Note: the PDK is modified. The flow below ran on ASAP7 with modified .lib files, in which the cells' delays, pin capacitances and power were randomly rescaled. The results are therefore not those of the original ASAP7. The other PDK files (.lef, .gds, wire RC) are unchanged.

[config.mk]
export PLATFORM = asap7
export DESIGN_NAME = seg_accumulator
export DESIGN_NICKNAME = d
export VERILOG_FILES = /design/src/rtl/seg_accumulator.sv
export SDC_FILE = /design/constraint.sdc
export NUM_CORES = 1
export LEC_CHECK = 0
export BC_NLDM_LIB_FILES = /design/modified/asap7sc7p5t_AO_RVT_FF_nldm_211120.lib /design/modified/asap7sc7p5t_INVBUF_RVT_FF_nldm_220122.lib /design/modified/asap7sc7p5t_OA_RVT_FF_nldm_211120.lib /design/modified/asap7sc7p5t_SIMPLE_RVT_FF_nldm_211120.lib /design/modified/asap7sc7p5t_SEQ_RVT_FF_nldm_220123.lib
export BUFFER_PORTS_ARGS = -buffer_cell BUFx2_ASAP7_75t_R
export CAP_MARGIN = 20
export CORE_ASPECT_RATIO = 1.75
export CORE_MARGIN = 1.5
export CORE_UTILIZATION = 43
export CORNER = BC
export DETAILED_ROUTE_END_ITERATION = 8
export PLACE_DENSITY = 0.7
export SYNTH_ARGS = -nofsm -noshare
export SYNTH_HDL_FRONTEND = slang
export SYNTH_SLANG_ARGS = --single-unit
[constraint.sdc]
# times in ps, capacitances in fF
create_clock -name clk -period 840 [get_ports clk]
set_clock_uncertainty 15 [all_clocks]
set_input_delay 168 -clock clk [delete_from_list [all_inputs] [get_ports clk]]
set_output_delay 168 -clock clk [all_outputs]
set_load 2 [all_outputs]
[src/rtl/seg_accumulator.sv]
`default_nettype none
// ============================================================================
// Module      : seg_accumulator
// Description : Multi-channel signed accumulator whose ACC_W-bit adder is cut
//               into SEG carry-pipelined segments. Each segment stage owns its
//               slice of every channel's running sum, so back-to-back samples
//               to one channel accumulate with no stall. Lower-segment results
//               ride skew registers so a finished sum leaves aligned.
// Revision    : 1.0 - initial release
// ============================================================================
module seg_accumulator #(
    parameter int IN_W  = 16,
    parameter int ACC_W = 26,
    parameter int SEG   = 2,
    parameter int CH    = 4,
    localparam int CHW  = (CH > 1) ? $clog2(CH) : 1
) (
    input  logic                    clk,
    input  logic                    reset_n,
    input  logic                    in_valid,
    input  logic [CHW-1:0]          in_ch,
    input  logic                    in_first,
    input  logic                    in_last,
    input  logic signed [IN_W-1:0]  A_i,
    output logic                    out_valid,
    output logic [CHW-1:0]          out_ch,
    output logic signed [ACC_W-1:0] out,
    output logic                    out_ovf
);

    localparam int SW  = ACC_W / SEG;
    // Width of the skew register holding all segments below the top one.
    localparam int PRW = (SEG > 1) ? (ACC_W - SW) : 1;
    localparam int TOP = SEG - 1;

    // Pipeline registers feeding stage k (index 0 is the registered input).
    logic             pv_q  [SEG];
    logic [CHW-1:0]   pch_q [SEG];
    logic             pf_q  [SEG];
    logic             pl_q  [SEG];
    logic [ACC_W-1:0] pa_q  [SEG];   // remaining sample bits, shifted down per stage
    logic             c_q   [SEG];   // carry into stage k (always 0 for stage 0)
    logic [PRW-1:0]   pr_q  [SEG];   // already-computed lower segments (skew)

    // Per-channel state: one SW-bit slice per segment plus sticky overflow.
    logic [SW-1:0]    acc_q [CH][SEG];
    logic             ovf_q [CH];

    // Output registers.
    logic             out_valid_q;
    logic [CHW-1:0]   out_ch_q;
    logic [ACC_W-1:0] out_q;
    logic             out_ovf_q;

    // Stage results.
    logic [SW-1:0]    opb_d  [SEG];
    logic [SW-1:0]    sum_d  [SEG];
    logic             cout_d [SEG];
    logic [PRW-1:0]   pr_d   [SEG];
    logic             ovf_now_d;
    logic             ovf_new_d;
    logic [ACC_W-1:0] out_d;
    logic             legal_d;

    // Out-of-range channels only exist when CH is not a power of two.
    if (CH == (1 << CHW)) begin : g_ch_full
        assign legal_d = 1'b1;
    end else begin : g_ch_partial
        assign legal_d = ({1'b0, in_ch} < (CHW + 1)'(CH));
    end

    // Segment adders: sample slice + stored channel slice + carry from below.
    always_comb begin
        ovf_now_d = 1'b0;
        ovf_new_d = 1'b0;
        for (int k = 0; k < SEG; k++) begin
            opb_d[k] = pf_q[k] ? '0 : acc_q[pch_q[k]][k];
            {cout_d[k], sum_d[k]} = {1'b0, pa_q[k][SW-1:0]} + {1'b0, opb_d[k]}
                                  + {{SW{1'b0}}, c_q[k]};
            pr_d[k] = (pr_q[k] >> SW) | (PRW'(sum_d[k]) << (PRW - SW));
        end
        // Signed overflow is judged on the sign bits of the top segment.
        ovf_now_d = (pa_q[TOP][SW-1] == opb_d[TOP][SW-1]) &&
                    (sum_d[TOP][SW-1] != pa_q[TOP][SW-1]);
        ovf_new_d = (~pf_q[TOP] & ovf_q[pch_q[TOP]]) | ovf_now_d;
    end

    if (SEG > 1) begin : g_out_cat
        assign out_d = {sum_d[TOP], pr_q[TOP]};
    end else begin : g_out_one
        assign out_d = sum_d[TOP];
    end

    // Pipeline advance: tags, remaining sample bits, carries and skew.
    always_ff @(posedge clk or negedge reset_n) begin
        if (!reset_n) begin
            for (int k = 0; k < SEG; k++) begin
                pv_q[k]  <= 1'b0;
                pch_q[k] <= '0;
                pf_q[k]  <= 1'b0;
                pl_q[k]  <= 1'b0;
                pa_q[k]  <= '0;
                c_q[k]   <= 1'b0;
                pr_q[k]  <= '0;
            end
        end else begin
            pv_q[0]  <= in_valid & legal_d;
            pch_q[0] <= in_ch;
            pf_q[0]  <= in_first;
            pl_q[0]  <= in_last;
            pa_q[0]  <= ACC_W'(A_i);
            c_q[0]   <= 1'b0;
            pr_q[0]  <= '0;
            for (int k = 0; k < SEG - 1; k++) begin
                pv_q[k+1]  <= pv_q[k];
                pch_q[k+1] <= pch_q[k];
                pf_q[k+1]  <= pf_q[k];
                pl_q[k+1]  <= pl_q[k];
                pa_q[k+1]  <= pa_q[k] >> SW;
                c_q[k+1]   <= cout_d[k];
                pr_q[k+1]  <= pr_d[k];
            end
        end
    end

    // Channel slices and sticky overflow, written only by valid stages.
    always_ff @(posedge clk or negedge reset_n) begin
        if (!reset_n) begin
            for (int c = 0; c < CH; c++) begin
                ovf_q[c] <= 1'b0;
                for (int k = 0; k < SEG; k++) begin
                    acc_q[c][k] <= '0;
                end
            end
        end else begin
            for (int k = 0; k < SEG; k++) begin
                if (pv_q[k]) begin
                    acc_q[pch_q[k]][k] <= sum_d[k];
                end
            end
            if (pv_q[TOP]) begin
                ovf_q[pch_q[TOP]] <= ovf_new_d;
            end
        end
    end

    // Result register: strobes for one cycle and holds its value otherwise.
    always_ff @(posedge clk or negedge reset_n) begin
        if (!reset_n) begin
            out_valid_q <= 1'b0;
            out_ch_q    <= '0;
            out_q       <= '0;
            out_ovf_q   <= 1'b0;
        end else begin
            out_valid_q <= pv_q[TOP] & pl_q[TOP];
            if (pv_q[TOP] & pl_q[TOP]) begin
                out_ch_q  <= pch_q[TOP];
                out_q     <= out_d;
                out_ovf_q <= ovf_new_d;
            end
        end
    end

    assign out_valid = out_valid_q;
    assign out_ch    = out_ch_q;
    assign out       = out_q;
    assign out_ovf   = out_ovf_q;

endmodule
`default_nettype wire

[asap7_excerpts/config.mk]
# Some lines of asap7/config.mk
# The design's config.mk overrides what is set with ?=.
export DONT_USE_CELLS          = *x1p*_ASAP7* *xp*_ASAP7*
export DONT_USE_CELLS          += SDF* ICG*
export IO_PLACER_H             ?= M4
export IO_PLACER_V             ?= M5
export PLACE_DENSITY ?= 0.60
export MIN_ROUTING_LAYER       ?= M2
export MIN_CLK_ROUTING_LAYER   ?= M4
export MAX_ROUTING_LAYER       ?= M7
[asap7_excerpts/tech.lef]
# Some lines of asap7/lef/asap7_tech_1x_201209.lef
LAYER M2
  TYPE ROUTING ;
  DIRECTION HORIZONTAL ;
  WIDTH 0.018 ;
  PITCH 0.045 0.036 ;
END M2
LAYER M3
  TYPE ROUTING ;
  DIRECTION VERTICAL ;
  PITCH 0.036 ;
  WIDTH 0.018 ;
END M3
LAYER M4
  TYPE ROUTING ;
  DIRECTION HORIZONTAL ;
  PITCH 0.048 ;
  WIDTH 0.024 ;
END M4
LAYER M5
  TYPE ROUTING ;
  DIRECTION VERTICAL ;
  PITCH 0.048 ;
  WIDTH 0.024 ;
END M5
LAYER M6
  TYPE ROUTING ;
  DIRECTION HORIZONTAL ;
  PITCH 0.064 ;
  WIDTH 0.032 ;
END M6
LAYER M7
  TYPE ROUTING ;
  DIRECTION VERTICAL ;
  PITCH 0.064 ;
  WIDTH 0.032 ;
  TYPE ROUTING ;
  DIRECTION VERTICAL ;
END M7
# Some lines of asap7/lef/asap7sc7p5t_28_R_1x_220121a.lef
SITE asap7sc7p5t
  CLASS CORE ;
  SIZE 0.054 BY 0.270 ;
END asap7sc7p5t
[asap7_excerpts/setRC.tcl]
# Some lines of asap7/setRC.tcl
# kohm/um and fF/um, for estimates until the routed wires are extracted.
set_layer_rc -layer M2 -resistance 4.62311E-02 -capacitance 1.84542E-01
set_layer_rc -layer M3 -resistance 3.63251E-02 -capacitance 1.53955E-01
set_layer_rc -layer M4 -resistance 2.03083E-02 -capacitance 1.89434E-01
set_layer_rc -layer M5 -resistance 1.93005E-02 -capacitance 1.71593E-01
set_layer_rc -layer M6 -resistance 1.18619E-02 -capacitance 1.76146E-01
set_layer_rc -layer M7 -resistance 1.25311E-02 -capacitance 1.47030E-01
set_wire_rc -signal -resistance 3.23151E-02 -capacitance 1.73323E-01
set_wire_rc -clock -resistance 5.13971E-02 -capacitance 1.44549E-01
[asap7_excerpts/modified/cells.lib]
/* modified .lib (not the original values) */
/* Excerpt of the modified library that the flow read. Cells: for some kinds of gate, the type with
   the most instances after synthesis of run 1. It also covers part of the worst setup path after
   layout of run 1. Delay tables are given for some arcs of that path, cut to the rows and columns
   near its slews and loads. Of an arc's conditions, only those that set its delay on the path are
   kept. The other tables are samples, cut to their first index points. All files have the units and
   conditions of the first. Everything else is left out. */
/* /design/modified/asap7sc7p5t_AO_RVT_FF_nldm_211120.lib (modified) */
library (asap7sc7p5t_AO_RVT_FF_nldm_211120) {
  delay_model : table_lookup;
  capacitive_load_unit (1,ff);
  leakage_power_unit : "1pW";
  time_unit : "1ps";
  voltage_unit : "1V";
  nom_voltage : 0.77;
  lu_table_template (delay_template_7x7_x1) {
    variable_1 : input_net_transition;
    variable_2 : total_output_net_capacitance;
  }
  cell (AO211x2_ASAP7_75t_R) {
    area : 0.23328;
    pin (Y) {
      direction : output;
      function : "(A1 * A2) + (B) + (C)";
      max_capacitance : 92.16;
      timing () {
        related_pin : "B";
        timing_sense : positive_unate;
        timing_type : combinational;
        when : "(A1 * !A2 * !C)";
        cell_fall (delay_template_7x7_x1) {
          index_1 ("10, 20");
          index_2 ("2.88, 5.76");
          values ( \
            "16.2391, 19.5045", \
            "17.9724, 21.2339" \
          );
        }
      }
    }
    pin (A1) {
      direction : input;
      capacitance : 1.31873;
    }
    pin (A2) {
      direction : input;
      capacitance : 1.24962;
    }
    pin (B) {
      direction : input;
      capacitance : 1.19299;
    }
    pin (C) {
      direction : input;
      capacitance : 1.24617;
    }
  }
  cell (AO21x1_ASAP7_75t_R) {
    area : 0.08748;
    leakage_power () {
      value : 66.4322;
    }
    pin (Y) {
      direction : output;
      function : "(A1 * A2) + (B)";
      max_capacitance : 46.08;
    }
    pin (A1) {
      direction : input;
      capacitance : 0.818411;
    }
    pin (A2) {
      direction : input;
      capacitance : 0.837108;
    }
    pin (B) {
      direction : input;
      capacitance : 0.837491;
    }
  }
}
/* /design/modified/asap7sc7p5t_INVBUF_RVT_FF_nldm_220122.lib (modified) */
library (asap7sc7p5t_INVBUF_RVT_FF_nldm_211120) {
  lu_table_template (delay_template_7x7_x1) {
    variable_1 : input_net_transition;
    variable_2 : total_output_net_capacitance;
  }
  cell (BUFx2_ASAP7_75t_R) {
    area : 0.0729;
    leakage_power () {
      value : 76.5412;
    }
    pin (Y) {
      direction : output;
      function : "A";
      max_capacitance : 92.16;
      timing () {
        related_pin : "A";
        timing_sense : positive_unate;
        timing_type : combinational;
        cell_rise (delay_template_7x7_x1) {
          index_1 ("5, 10");
          index_2 ("1.44, 2.88, 5.76");
          values ( \
            "9.62475, 11.3593, 14.4352", \
            "10.7812, 12.5114, 15.5891" \
          );
        }
      }
    }
    pin (A) {
      direction : input;
      capacitance : 0.663598;
    }
  }
  cell (INVx1_ASAP7_75t_R) {
    area : 0.04374;
    leakage_power () {
      value : 25.1145;
    }
    pin (Y) {
      direction : output;
      function : "!A";
      max_capacitance : 46.08;
    }
    pin (A) {
      direction : input;
      capacitance : 0.847808;
    }
  }
  cell (INVx3_ASAP7_75t_R) {
    area : 0.0729;
    pin (Y) {
      direction : output;
      function : "!A";
      max_capacitance : 92.16;
      timing () {
        related_pin : "A";
        timing_sense : negative_unate;
        timing_type : combinational;
        cell_fall (delay_template_7x7_x1) {
          index_1 ("80, 160");
          index_2 ("11.52, 23.04");
          values ( \
            "26.7399, 39.8227", \
            "34.3341, 51.9925" \
          );
        }
      }
    }
    pin (A) {
      direction : input;
      capacitance : 2.42972;
    }
  }
}
/* /design/modified/asap7sc7p5t_OA_RVT_FF_nldm_211120.lib (modified) */
library (asap7sc7p5t_OA_RVT_FF_nldm_211120) {
  lu_table_template (delay_template_7x7_x1) {
    variable_1 : input_net_transition;
    variable_2 : total_output_net_capacitance;
  }
  power_lut_template (power_template_7x7_x1) {
    variable_1 : input_transition_time;
    variable_2 : total_output_net_capacitance;
  }
  cell (OA21x2_ASAP7_75t_R) {
    area : 0.10206;
    leakage_power () {
      value : 75.7715;
    }
    pin (Y) {
      direction : output;
      function : "(A1 * B) + (A2 * B)";
      max_capacitance : 92.16;
      timing () {
        related_pin : "A1";
        timing_sense : positive_unate;
        timing_type : combinational;
        cell_fall (delay_template_7x7_x1) {
          index_1 ("10, 20, 40");
          index_2 ("1.44, 2.88, 5.76");
          values ( \
            "17.1528, 19.5093, 23.4238", \
            "19.242, 21.5911, 25.477", \
            "22.5444, 24.9698, 28.9783" \
          );
        }
      }
      internal_power () {
        related_pin : "B";
        when : "(!A1 * A2)";
        rise_power (power_template_7x7_x1) {
          index_1 ("5, 10");
          index_2 ("1.44, 2.88");
          values ( \
            "0.212256, 0.222079", \
            "0.206488, 0.215659" \
          );
        }
      }
    }
    pin (A1) {
      direction : input;
      capacitance : 0.649275;
    }
    pin (A2) {
      direction : input;
      capacitance : 0.680915;
    }
    pin (B) {
      direction : input;
      capacitance : 0.668137;
    }
  }
}
/* /design/modified/asap7sc7p5t_SIMPLE_RVT_FF_nldm_211120.lib (modified) */
library (asap7sc7p5t_SIMPLE_RVT_FF_nldm_250407) {
  lu_table_template (delay_template_7x7) {
    variable_1 : input_net_transition;
    variable_2 : total_output_net_capacitance;
  }
  power_lut_template (power_template_7x7) {
    variable_1 : input_transition_time;
    variable_2 : total_output_net_capacitance;
  }
  cell (AND2x2_ASAP7_75t_R) {
    area : 0.08748;
    cell_leakage_power : 93.2173;
    leakage_power () {
      value : 93.2173;
    }
    pin (Y) {
      direction : output;
      function : "(A * B)";
      max_capacitance : 92.16;
      timing () {
        related_pin : "B";
        timing_sense : positive_unate;
        timing_type : combinational;
        cell_fall (delay_template_7x7) {
          index_1 ("10, 20");
          index_2 ("1.44, 2.88, 5.76");
          values ( \
            "14.7929, 16.9242, 20.5569", \
            "17.8311, 19.9478, 23.5965" \
          );
        }
      }
    }
    pin (A) {
      direction : input;
      capacitance : 0.605114;
    }
    pin (B) {
      direction : input;
      capacitance : 0.617402;
    }
  }
  cell (MAJx2_ASAP7_75t_R) {
    area : 0.13122;
    cell_leakage_power : 168.126;
    leakage_power () {
      value : 168.126;
    }
    pin (Y) {
      direction : output;
      function : "(A * B) + (A * C) + (B * C)";
      max_capacitance : 92.16;
      timing () {
        related_pin : "C";
        timing_sense : positive_unate;
        timing_type : combinational;
        when : "(!A * B)";
        cell_fall (delay_template_7x7) {
          index_1 ("10, 20");
          index_2 ("1.44, 2.88, 5.76");
          values ( \
            "25.4159, 28.5181, 33.6444", \
            "28.3956, 31.4913, 36.6204" \
          );
        }
      }
    }
    pin (A) {
      direction : input;
      capacitance : 0.910923;
    }
    pin (B) {
      direction : input;
      capacitance : 1.72597;
    }
    pin (C) {
      direction : input;
      capacitance : 1.48634;
    }
  }
  cell (NAND2x1_ASAP7_75t_R) {
    area : 0.08748;
    cell_leakage_power : 90.5483;
    leakage_power () {
      value : 90.5483;
    }
    pin (Y) {
      direction : output;
      function : "(!A) + (!B)";
      max_capacitance : 46.08;
      timing () {
        related_pin : "A";
        timing_sense : negative_unate;
        timing_type : combinational;
        cell_rise (delay_template_7x7) {
          index_1 ("5, 10");
          index_2 ("0.72, 1.44");
          values ( \
            "7.91004, 9.95234", \
            "9.58186, 11.6364" \
          );
        }
      }
      internal_power () {
        related_pin : "B";
        rise_power (power_template_7x7) {
          index_1 ("5, 10, 20");
          index_2 ("0.72, 1.44, 2.88");
          values ( \
            "0.183884, 0.201045, 0.216747", \
            "0.167713, 0.182602, 0.19992", \
            "0.161996, 0.170903, 0.182853" \
          );
        }
      }
    }
    pin (A) {
      direction : input;
      capacitance : 1.01424;
    }
    pin (B) {
      direction : input;
      capacitance : 1.01572;
    }
  }
  cell (NOR2x1_ASAP7_75t_R) {
    area : 0.08748;
    cell_leakage_power : 39.4507;
    leakage_power () {
      value : 39.4507;
    }
    pin (Y) {
      direction : output;
      function : "(!A * !B)";
      max_capacitance : 46.08;
      timing () {
        related_pin : "A";
        timing_sense : negative_unate;
        timing_type : combinational;
        cell_rise (delay_template_7x7) {
          index_1 ("5, 10");
          index_2 ("0.72, 1.44");
          values ( \
            "7.07036, 9.03887", \
            "8.34035, 10.3717" \
          );
        }
      }
    }
    pin (A) {
      direction : input;
      capacitance : 1.44896;
    }
    pin (B) {
      direction : input;
      capacitance : 1.46857;
    }
  }
  cell (OR3x1_ASAP7_75t_R) {
    area : 0.08748;
    cell_leakage_power : 74.2628;
    leakage_power () {
      value : 74.2628;
    }
    pin (Y) {
      direction : output;
      function : "(A) + (B) + (C)";
      max_capacitance : 46.08;
    }
    pin (A) {
      direction : input;
      capacitance : 0.705991;
    }
    pin (B) {
      direction : input;
      capacitance : 0.662242;
    }
    pin (C) {
      direction : input;
      capacitance : 0.697969;
    }
  }
  cell (OR5x1_ASAP7_75t_R) {
    area : 0.11664;
    pin (Y) {
      direction : output;
      function : "(A) + (B) + (C) + (D) + (E)";
      max_capacitance : 46.08;
      timing () {
        related_pin : "D";
        timing_sense : positive_unate;
        timing_type : combinational;
        cell_fall (delay_template_7x7) {
          index_1 ("10, 20, 40");
          index_2 ("0.72, 1.44, 2.88");
          values ( \
            "35.7827, 39.3404, 45.1015", \
            "37.6344, 41.192, 46.9498", \
            "40.7592, 44.3492, 50.1388" \
          );
        }
      }
    }
    pin (A) {
      direction : input;
      capacitance : 0.612727;
    }
    pin (B) {
      direction : input;
      capacitance : 0.564276;
    }
    pin (C) {
      direction : input;
      capacitance : 0.562112;
    }
    pin (D) {
      direction : input;
      capacitance : 0.56255;
    }
    pin (E) {
      direction : input;
      capacitance : 0.606581;
    }
  }
  cell (TIEHIx1_ASAP7_75t_R) {
    area : 0.04374;
    cell_leakage_power : 0.614041;
    leakage_power () {
      value : 0.614041;
    }
    pin (H) {
      direction : output;
      function : "1";
    }
  }
  cell (XNOR2x2_ASAP7_75t_R) {
    area : 0.16038;
    cell_leakage_power : 118.861;
    leakage_power () {
      value : 118.861;
    }
    pin (Y) {
      direction : output;
      function : "(A * B) + (!A * !B)";
      max_capacitance : 92.16;
      timing () {
        related_pin : "A";
        timing_sense : non_unate;
        timing_type : combinational;
        cell_rise (delay_template_7x7) {
          index_1 ("5, 10");
          index_2 ("1.44, 2.88");
          values ( \
            "14.9294, 16.5619", \
            "15.7613, 17.3977" \
          );
        }
      }
    }
    pin (A) {
      direction : input;
      capacitance : 1.00648;
    }
    pin (B) {
      direction : input;
      capacitance : 0.943336;
    }
  }
}
/* /design/modified/asap7sc7p5t_SEQ_RVT_FF_nldm_220123.lib (modified) */
library (asap7sc7p5t_SEQ_RVT_FF_nldm_220123) {
  lu_table_template (delay_template_7x7) {
    variable_1 : input_net_transition;
    variable_2 : total_output_net_capacitance;
  }
  power_lut_template (passive_power_template_7x1) {
    variable_1 : input_transition_time;
  }
  cell (DFFASRHQNx1_ASAP7_75t_R) {
    area : 0.37908;
    leakage_power () {
      value : 173.511;
    }
    pin (QN) {
      direction : output;
      function : "IQN";
      max_capacitance : 46.08;
      timing () {
        related_pin : "CLK";
        timing_sense : non_unate;
        timing_type : rising_edge;
        cell_rise (delay_template_7x7) {
          index_1 ("5, 10, 20");
          index_2 ("5.76, 11.52, 23.04, 46.08");
          values ( \
            "72.7784, 94.1803, 134.199, 212.819", \
            "74.7622, 96.2122, 136.145, 215.073", \
            "78.2861, 99.7281, 139.662, 218.607" \
          );
        }
      }
    }
    pin (CLK) {
      direction : input;
      capacitance : 0.558499;
      internal_power () {
        when : "(!D * !RESETN * !SETN * !QN)";
        rise_power (passive_power_template_7x1) {
          index_1 ("5, 10");
          values ( \
            "0.217425, 0.214279" \
          );
        }
      }
    }
    pin (D) {
      direction : input;
      capacitance : 0.692006;
    }
    pin (RESETN) {
      direction : input;
      capacitance : 0.891229;
    }
    pin (SETN) {
      direction : input;
      capacitance : 1.29255;
    }
    ff (IQN,IQNN) {
      clear : "!SETN";
      clocked_on : "CLK";
      next_state : "!D";
      preset : "!RESETN";
    }
  }
}
The following results are with the modified .lib, not the original.
# The excerpt's cells in the synthesized netlist of run 1
# synth_cell_usage
lib_cell	count	total_area_um2
DFFASRHQNx1	181	68.613
NAND2x1	144	12.597
OA21x2	110	11.227
INVx1	110	4.811
AO21x1	66	5.774
BUFx2	53	3.864
AND2x2	45	3.937
NOR2x1	36	3.149
XNOR2x2	29	4.651
OR3x1	23	2.012
MAJx2	8	1.050
AO211x2	4	0.933
INVx3	2	0.146
OR5x1	1	0.117
TIEHIx1	1	0.044
types not in the excerpt (28)	165	20.441
total	978	143.365

# Slew, load and delay along the final worst setup path of run 1
# Loads are pin plus wire capacitance. Wire resistance can move a delay away from a plain table lookup.
# layout_launch
kind	register to register
launch_clk_at_ps	48.2
# layout_path_arcs
lib_cell	arc	edges	wire_delay_in_ps	input_slew_ps	fanout	output_load_fF	arc_delay_ps
DFFASRHQNx1	CLK to QN	rise to rise	0.0	9.2	18	17.64	115.6
INVx3	A to Y	rise to fall	2.5	151.4	18	14.27	36.5
OA211x2	C to Y	fall to fall	0.9	54.5	1	0.77	39.9
OA21x2	A1 to Y	fall to fall	0.1	12.5	2	1.80	18.2
AND2x2	B to Y	fall to fall	0.1	11.0	1	2.43	16.5
FAx1	CI to CON	fall to rise	0.2	9.3	1	0.88	19.0
INVx1	A to Y	rise to fall	0.0	33.1	3	4.82	21.3
FAx1	CI to CON	fall to rise	0.2	30.0	3	2.75	38.9
OR2x2	B to Y	rise to rise	0.2	59.4	2	1.72	27.5
AO221x1	B1 to Y	rise to rise	0.2	11.3	1	0.73	14.8
OA21x2	B to Y	rise to rise	0.1	8.0	3	4.58	20.5
AOI22x1	A2 to Y	rise to fall	0.6	18.6	4	3.60	12.7
OR5x1	D to Y	fall to fall	0.4	23.5	2	1.04	39.8
OA211x2	C to Y	fall to fall	0.0	14.6	1	1.24	28.2
AO211x2	B to Y	fall to fall	0.1	10.0	2	3.16	16.4
MAJx2	B to Y	fall to fall	0.4	9.9	1	1.56	27.0
MAJx2	C to Y	fall to fall	0.1	11.2	1	0.92	24.6
# layout_path_end
arrival_time_ps	571.7
required_time_ps	863.4
setup_slack_ps	291.7

The following results are with the modified .lib, not the original.
==> results_dict.tcl, run 1 <==
set metrics [dict create \
    status "completed" \
    grt_use_total_pct 7.306 \
    max_freq_mhz 1824 \
    hold_path_class "reg -> reg" \
    num-nets-final 1205 \
    startpoint_type "flip-flop" \
    cap_violations 0 \
    core_sq_um 330.9 \
    vias 9081 \
    clockRootBuffer "BUFx8" \
    setup_viol 0 \
    wl_m3_um 1584 \
    avgSynthCellArea_sq_um 0.1466 \
    syn_inst 978 \
    start_util_pct 43.33 \
    fin_crit_sh_pct 65.28 \
    gp_congestion 0.5524 \
    rsz0062_at_grt "false" \
    grt_first_pass_wirelength_um 4286 \
    yosysSeqAreaShare_pct 47.86 \
    critPathMaxFanout 18 \
    fill_cells 1669 \
    async_flop_share_pct 100.0 \
    worst-setup-path-type "reg -> reg" \
    syn2layout_area_growth_pct 13.95 \
    p_leak_nw 74.43 \
    drt_first_iter_violations 180 \
    wl_um 2703 \
    relSlewSlack_pct 9.806 \
    die_x_um 16.80 \
    grt_pass1_vias 8428 \
    slew_viol_final 0 \
    die_area_sq_um 456.2 \
    cts_resized 0 \
    overflow 0 \
    crit_arrival_ps 572 \
    vias_per_cell 6.638 \
    design_area_sq_um 163.4 \
    clk_path_buf_depth 2 \
    postCtsHoldBufs 0 \
    synthFlopType "DFFASRHQNx1" \
    dr_wl_m4_um 136 \
    rows 89 \
    grt_max_degree 91 \
    clock_sinks 181 \
    die_y_um 27.15 \
    drive_above_1_share_pct 32.02 \
    diodes 0 \
    remaining_drc_errors 0 \
    clk_latency_ps 48 \
    power_w 0.001077 \
    cp.required_ps 863 \
    placedInstanceArea_sq_um 156.6 \
    first_pass_iters 4 \
    cts_setup_buffers 0 \
    hold_violations 0 \
    num_io_pins 53 \
    ys_types 43 \
    m2Wirelength_um 923 \
    layout_common_cells "DFFASRHQNx1, TIEHIx1, NAND2x1" \
    wl_per_cell_um 1.976 \
    tns_ps 0 \
    yosysWarnings 1 \
    cts_buffers 17 \
    clk_pin_slew_ps 9 \
    ir_drop_mv 2.322 \
    ys_ff_latch 181 \
    tightest_slew_ps 288.6 \
    fin_crit_ps 548.3 \
    dp_hpwl_um 1901 \
    end_kind "flip-flop" \
    synth_area_sq_um 143.4 \
    ant_nets 0 \
    io_buffers 52 \
    htreeDepth 4 \
    cts_tree "built" \
    cellPowerDensity_nw_per_um2 6595 \
]
critical path, cell delays in order (launching register included):
cell	delay, ps
DFFASRHQNx1	116
INVx3	36
OA211x2	40
OA21x2	18
AND2x2	16
FAx1	19
INVx1	21
FAx1	39
OR2x2	28
AO221x1	15
OA21x2	21
AOI22x1	13
OR5x1	40
OA211x2	28
AO211x2	16
MAJx2	27
MAJx2	25
synth_stat cells, types with 5 or more instances:
| library cell | number | share of area [%] |
|---|---|---|
| AND2x2 | 45 | 2.7 |
| AND3x1 | 15 | 0.92 |
| AND4x1 | 5 | 0.36 |
| AO21x1 | 66 | 4.0 |
| AOI21x1 | 8 | 0.65 |
| BUFx2 | 53 | 2.7 |
| DFFASRHQNx1 | 181 | 48 |
| INVx1 | 110 | 3.4 |
| MAJx2 | 8 | 0.73 |
| NAND2x1 | 144 | 8.8 |
| NOR2x1 | 36 | 2.2 |
| OA211x2 | 58 | 4.7 |
| OA21x2 | 110 | 7.8 |
| OAI21x1 | 9 | 0.73 |
| OR2x2 | 17 | 1.0 |
| OR3x1 | 23 | 1.4 |
| OR4x1 | 5 | 0.36 |
| XNOR2x2 | 29 | 3.2 |
| XOR2x2 | 10 | 1.1 |
final timing paths:
| kind | depth (start not counted) | startpoint | slack [ps] | end |
|---|---|---|---|---|
| hold / removal | 1 | pl_q[1] | 22 | pl_q[0] |
| setup / recovery | 16 | pch_q[2] | 292 | c_q[0] |
| min in group asynchronous | 1 | reset_n | 100 | acc_q[103] |
| max in group asynchronous | 2 | reset_n | 567 | pch_q[0] |
| hold reg to reg | 1 | pl_q[1] | 22 | pl_q[0] |
| setup reg to reg | 16 | pch_q[2] | 292 | c_q[0] |
layout make-up:
type	count	area, sq um	area share (%)
flip-flops and latches	181	68.61	42.00
multi-input cells	627	65.33	39.99
tie cells	181	7.917	4.846
clock buffers	19	5.701	3.490
well taps	178	5.190	3.177
inverters	113	5.016	3.070
repair buffers	57	4.534	2.776
clock inverters	12	1.064	0.6515
power by group:
group          switching [W]  total (W)  internal, W
logic               0.000187   0.000360     0.000173
registers          0.0000615   0.000326     0.000265
clock network       0.000160   0.000391     0.000231
total               0.000408    0.00108     0.000669
sequential cells by signal (all words and copies together) (netlist names), 2 cells and up:
| register | flops |
|---|---|
| acc_q | 104 |
| out | 26 |
| out_ch | 2 |
| out_d | 13 |
| ovf_q | 4 |
| pa_q | 19 |
| pch_q | 4 |
| pf_q | 2 |
| pl_q | 2 |
| pv_q | 2 |
metal layers:
layer	GRT usage, %	part of all wire [%]	vias to the layer above
M7	0	0	-
M6	0	0	0
M5	1.939	2.1	0
M4	1.660	5.0	46
M3	17.32	59	331
M2	14.13	34	5272
M1	-	-	3432
metrics by stage:
step	hold WS (ps)	utilization, %	setup WS (ps)	cells
after floorplan	24.81	-	343.6	1158
after global placement	25.61	47.23	304.1	1336
after detailed placement	25.72	47.33	301.4	1337
after CTS	22.27	49.37	293.8	1368
after global routing	23.49	49.37	278.2	1368
final	22.11	49.37	291.7	1368
kinds of logic (layout without fill, tap and decap cells):
family          count (synthesis)  after routing  share of synthesized area [%]
fa+ha+maj                      12             12                          1.302
compound gates                277            277                          21.16
other cells                     1            181                        0.03051
simple gates                  299            299                          18.74
buf+inv                       169            201                          6.539
xor+xnor                       39             39                          4.363
flops                         181            181                          47.86
Power figures use the tool's default switching activity.
==> inputs of run 2 (changes only) <==
--- a/config.mk
+++ b/config.mk
@@ -5,6 +5,7 @@
 export SDC_FILE = /design/constraint.sdc
 export NUM_CORES = 1
 export LEC_CHECK = 0
+export ABC_AREA = 1
 export BC_NLDM_LIB_FILES = /design/modified/asap7sc7p5t_AO_RVT_FF_nldm_211120.lib /design/modified/asap7sc7p5t_INVBUF_RVT_FF_nldm_220122.lib /design/modified/asap7sc7p5t_OA_RVT_FF_nldm_211120.lib /design/modified/asap7sc7p5t_SIMPLE_RVT_FF_nldm_211120.lib /design/modified/asap7sc7p5t_SEQ_RVT_FF_nldm_220123.lib
 export BUFFER_PORTS_ARGS = -buffer_cell BUFx2_ASAP7_75t_R
 export CAP_MARGIN = 20
@@ -13,7 +14,7 @@
 export CORE_UTILIZATION = 43
 export CORNER = BC
 export DETAILED_ROUTE_END_ITERATION = 8
-export PLACE_DENSITY = 0.7
+export PLACE_DENSITY = 0.73
 export SYNTH_ARGS = -nofsm -noshare
 export SYNTH_HDL_FRONTEND = slang
 export SYNTH_SLANG_ARGS = --single-unit
==> constraint.sdc (replaced) <==
# times in ps, capacitances in fF
create_clock -name clk -period 480 [get_ports clk]
set_clock_uncertainty 15 [all_clocks]
set_input_delay 96 -clock clk [delete_from_list [all_inputs] [get_ports clk]]
set_output_delay 96 -clock clk [all_outputs]
set_load 2 [all_outputs]
The following results are with the modified .lib, not the original.
==> run 2 against run 1 <==
Die area down 1.6%; final cell count grew 1.3%; critical path depth is 7 lower; sequential share of layout area down 0.39 points; largest cell class unchanged; highest routed layer unchanged.
==> results_dict.tcl, run 2 <==
set metrics [dict create \
    status "completed" \
    clkPwrFrac_pct 37.9 \
    m2Wirelength_um 859 \
    ys_types 33 \
    hold_slack_ps 22.13 \
    end_kind "flip-flop" \
    first_pass_iters 4 \
    p_switching_w 0.0008442 \
    drt_first_iter_violations 196 \
    crit_arrival_ps 450 \
    grt_pass1_vias 8258 \
    worst-setup-path-type "reg -> reg" \
    pwr-share-comb_pct 35.3 \
    cts_resized 0 \
    p_leak_nw 68.02 \
    syn_inst 960 \
    hold_depth 1 \
    vias_per_cell 6.359 \
    die_x_um 16.67 \
    cts_buffers 17 \
    fill_cells 1679 \
    rsz0062_at_grt "false" \
    max_freq_mhz 2283 \
    dp_slack_ps 49.33 \
    worst_r2r_path_depth 9 \
    remaining_drc_errors 0 \
    clock_sinks 181 \
    wl_um 2773 \
    yosysWarnings 1 \
    start_util_pct 43.50 \
    core_sq_um 323.3 \
    drive_above_1_share_pct 17.85 \
    fin_crit_ps 438.0 \
    cp.required_ps 492 \
    clk_latency_ps 51 \
    avgSynthCellArea_sq_um 0.1465 \
    dr_wl_m4_um 163 \
    overflow 0 \
    synth_area_leaders "DFFASRHQNx1, NOR2x1, AOI21x1, AO21x1, XOR2x2" \
    cts_tree "built" \
    largest_register "acc_q" \
    grt_use_total_pct 7.619 \
    clockRootBuffer "BUFx8" \
    num-nets-final 1224 \
    synth.top_cell.area_share_pct 48.78 \
    hold_path_class "reg -> reg" \
    ant_nets 0 \
    setup_viol 0 \
    die_area_sq_um 448.9 \
    cellPowerDensity_nw_per_um2 12810 \
    ys_ff_latch 181 \
    io_buffers 52 \
    vias 8813 \
    htreeDepth 4 \
    layout_common_cells "DFFASRHQNx1, TIEHIx1, INVx1" \
    gp_congestion 0.5313 \
    ir_drop_mv 4.398 \
    tightest_slew_ps 196.7 \
    synth_area_leader_cell "DFFASRHQNx1" \
    slew_viol_final 0 \
    postCtsHoldBufs 0 \
    synthFlopType "DFFASRHQNx1" \
    grt_first_pass_wirelength_um 4343 \
    startpoint_type "flip-flop" \
    hold_violations 0 \
    wl_m3_um 1689 \
    cap_violations 0 \
    critPathMaxFanout 13 \
    swShare_pct 39.97 \
    die_y_um 26.92 \
    dp_hpwl_um 2100 \
    num_io_pins 53 \
    clk_path_buf_depth 2 \
    fin_crit_sh_pct 91.24 \
    relSlewSlack_pct 38.52 \
    grt_max_degree 109 \
    synth_area_sq_um 140.7 \
    cts_setup_buffers 0 \
    syn2layout_area_growth_pct 17.24 \
    wl_per_cell_um 2.001 \
    synth_most_common_cell "DFFASRHQNx1" \
    synth_top_cells_by_count "DFFASRHQNx1, INVx1, NOR2x1" \
    worst_slack_ps 42.03 \
    yosysSeqAreaShare_pct 48.78 \
    tns_ps 0 \
    clk_pin_slew_ps 10 \
    async_flop_share_pct 100.0 \
    pwr-share-seq_pct 26.9 \
    rows 88 \
    p_int_w 0.001268 \
    diodes 0 \
    largest_register_ff_count 104 \
]
run 2: changes by cell type in the layout (fill, tap and decap cells not counted), moves of 24 or more:
cell	previous run	this run
OA211x2	58	0
OAI21x1	9	33
NOR2x1	36	143
AO21x1	66	103
NAND2x1	144	57
XOR2x2	10	46
INVx1	110	148
AOI21x1	8	85
XNOR2x2	29	3
OA21x2	110	5
run 2: cell type report:
cell class	instances	area [sq um]	share of cell area (%)
Sequential cell	181	68.61	41.61
Multi-Input combinational cell	582	61.70	37.42
Tie cell	181	7.917	4.801
Clock buffer	27	7.727	4.686
Inverter	161	7.436	4.509
Timing Repair Buffer	73	5.992	3.634
Tap cell	176	5.132	3.112
Clock inverter	5	0.3791	0.2299
run 2: per-layer routing:
metal	vias up	GRT usage [%]	part of all wire (%)
M6	0	0	0
M2	5119	13.47	31
M4	56	2.038	5.9
M1	3318	-	-
M3	320	18.94	61
M5	0	1.902	2.2
M7	-	0	0
run 2: critical path: stages, from the launching register on:
cell and delay [ps]:
DFFASRHQNx1 61, BUFx3 27, NAND2x2 18, INVx6 12, AO22x1 17, OAI21x1 10
FAx1 50, FAx1 171, NOR2x1 22, AO21x1 13
run 2: cell families (layout without fill, tap and decap cells):
| group | after synthesis | in the layout | synth area share, % |
|---|---|---|---|
| other | 1 | 181 | 0.03110 |
| buffers and inverters | 196 | 266 | 7.318 |
| DFF | 181 | 181 | 48.78 |
| and+or+nand+nor | 254 | 254 | 16.35 |
| adders and majority gates | 4 | 4 | 0.5805 |
| AOI/OAI and AO/OA | 275 | 275 | 21.35 |
| xor gates and xnor gates | 49 | 49 | 5.587 |
run 2: per-stage QoR:
step	instances	total power [W]	cell area (sq um)	util (%)
after global placement	1353	0.001309	156.5	48.39
final	1386	0.002112	164.9	51.00
after detailed placement	1353	0.001316	156.5	48.39
after floorplan	1140	0.001194	148.5	-
after CTS	1385	0.002120	164.6	50.90
after global routing	1386	0.002179	164.9	51.00
run 2: power groups by stage:
stage	registers, W	clock network (W)	logic, W
floorplan	0.000562	0	0.000631
global placement	0.000570	0	0.000739
detailed placement	0.000571	0	0.000745
CTS	0.000568	0.000805	0.000747
global route	0.000574	0.000824	0.000781
finish	0.000567	0.000800	0.000745
run 2: path summary, 6_finish.rpt:
kind	startpoint	endpoint	slack, ps
min in group asynchronous	reset_n	out_valid	26
worst max register to register	pch_q[1]	out[14]	42
worst min register to register	pa_q[41]	pa_q[2]	22
max in group asynchronous	reset_n	acc_q[22]	301
worst max-delay path	pch_q[1]	out[14]	42
worst min-delay path	pa_q[41]	pa_q[2]	22
==> inputs of run 3 (changes only) <==
--- a/config.mk
+++ b/config.mk
@@ -11,10 +11,10 @@
 export CAP_MARGIN = 20
 export CORE_ASPECT_RATIO = 1.75
 export CORE_MARGIN = 1.5
-export CORE_UTILIZATION = 43
+export CORE_UTILIZATION = 30
 export CORNER = BC
 export DETAILED_ROUTE_END_ITERATION = 8
-export PLACE_DENSITY = 0.73
+export PLACE_DENSITY = 0.58
 export SYNTH_ARGS = -nofsm -noshare
 export SYNTH_HDL_FRONTEND = slang
 export SYNTH_SLANG_ARGS = --single-unit
The following results are with the modified .lib, not the original.
==> run 3 against run 2 <==
Final cell count increased by 2.2%; combinational power about the same; first-iteration DRC count decreased by 9.7%; hold slack improved by 1.0 ps; maximum frequency decreased by 0.86%; count of clock-buffer cells in the layout decreased by 8; largest power group is now combinational logic.
==> results_dict.tcl, run 3 (synthesis results as in run 2) <==
set metrics [dict create \
    cts_resized 0 \
    tns_ps 0 \
    syn2layout_area_growth_pct 17.22 \
    die_x_um 19.37 \
    die_area_sq_um 612.8 \
    fin_crit_sh_pct 92.03 \
    tightest_slew_ps 159.7 \
    vias_per_cell 6.040 \
    critPathTopFamily "adder cells" \
    clk_latency_ps 49 \
    p_leak_nw 66.79 \
    max_stage_delay_ps 93 \
    grt_use_m3_pct 14.20 \
    design_area_sq_um 164.9 \
    vias 8558 \
    final_util_pct 35.66 \
    cellPowerDensity_nw_per_um2 12330 \
    drive_above_1_share_pct 17.73 \
    use_m2_pct 11.53 \
    clk_pin_slew_ps 10 \
    grt_util_m4_pct 1.292 \
    wl_m3_um 1725 \
    hold_violations 0 \
    dp_hpwl_um 2247 \
    relSlewSlack_pct 50.10 \
    num-nets-final 1221 \
    core_sq_um 462.3 \
    worst-setup-path-type "reg -> reg" \
    clk_path_buf_depth 2 \
    setup_viol 0 \
    cts_tree "built" \
    io_buffers 52 \
    diodes 0 \
    wl_per_cell_um 2.042 \
    cp.required_ps 492 \
    first_pass_iters 4 \
    grt_pass1_vias 8233 \
    fin_crit_ps 441.8 \
    die_y_um 31.64 \
    rsz0062_at_grt "false" \
    slowest_stage "DFFASRHQNx1" \
    startpoint_type "flip-flop" \
    num_io_pins 53 \
    max_freq_mhz 2264 \
    overflow 0 \
    clockRootBuffer "BUFx8" \
    slew_viol_final 0 \
    cts_buffers 17 \
    cts_setup_buffers 0 \
    gp_congestion 0.6034 \
    wl_um 2894 \
    largest_register "acc_q" \
    status "completed" \
    layout_common_cells "DFFASRHQNx1, TIEHIx1, INVx1" \
    postCtsHoldBufs 0 \
    end_kind "flip-flop" \
    fill_cells 2195 \
    cp_cell_sequence "INVx3, NOR2x1, AO22x1, OAI21x1, FAx1, FAx1, OAI21x1, NAND3x1, NAND3x1, AOI21x1, AOI21x1" \
    htreeDepth 4 \
    grt_use_total_pct 5.932 \
    clock_sinks 181 \
    grt_max_degree 57 \
    m2Wirelength_um 1001 \
    crit_arrival_ps 454 \
    drt_first_iter_violations 177 \
    ant_nets 0 \
    r2r_slack_ps 38 \
    cap_violations 0 \
    start_util_pct 30.42 \
    dr_wl_m4_um 122 \
    grt_first_pass_wirelength_um 4530 \
    placedInstanceArea_sq_um 157.5 \
    remaining_drc_errors 0 \
    critPathMaxFanout 14 \
    critPathBufInv 1 \
    hold_path_class "reg -> reg" \
    rows 105 \
    busiest_layer "M3" \
    ir_drop_mv 4.989 \
    largest_register_ff_count 104 \
]
run 3: report_power, final:
part	switching [W]	leakage [nW]	internal (W)	total, W
clock	0.000294	6.03	0.000426	0.000720
sequential	0.0000958	19.3	0.000471	0.000567
combinational	0.000478	41.4	0.000268	0.000746
total	0.000868	66.8	0.00116	0.00203
run 3: metrics by stage:
stage | power [W] | instances | hold slack (ps) | worst slack (ps)
2_1_floorplan | 0.001194 | 1140 | 24.81 | 127.2
4_1_cts | 0.002049 | 1417 | 22.16 | 38.54
3_3_place_gp | 0.001317 | 1384 | 25.14 | 49.79
5_1_grt | 0.002106 | 1417 | 21.58 | 24.96
6_report | 0.002033 | 1417 | 23.16 | 38.25
3_5_place_dp | 0.001322 | 1385 | 25.05 | 42.68
run 3: layer usage:
metal,vias up,part of all wire (%)
M2,4938,35
M1,3312,-
M6,0,0
M4,42,4.2
M7,-,0
M5,0,1.6
M3,266,60
run 3: worst paths after layout:
check,cells after the start,to,from
min in group asynchronous,1,pa_q[34],reset_n
min,1,pa_q[1],pa_q[40]
max in group asynchronous,3,out_ovf,reset_n
max,11,ovf_q[0],pch_q[0]
min reg2reg,1,pa_q[1],pa_q[40]
max reg2reg,11,ovf_q[0],pch_q[0]
run 3: worst reg2reg max path: cells and delay by family (launching register included):
kind            cells  stage delay [ps]
compound gates      5               98
fa+ha+maj           2              107
buf+inv             1               35
flops               1               93
simple gates        3               74
run 3: area by class of cell:
| type | count | area [sq um] | share of cell area [%] |
|---|---|---|---|
| clock inverters | 13 | 1.443 | 0.8755 |
| clock buffers | 19 | 5.949 | 3.608 |
| flip-flops and latches | 181 | 68.61 | 41.62 |
| inverters | 161 | 7.450 | 4.519 |
| repair buffers | 70 | 5.672 | 3.440 |
| well taps | 210 | 6.124 | 3.714 |
| tie cells | 181 | 7.917 | 4.802 |
| multi-input cells | 582 | 61.70 | 37.42 |
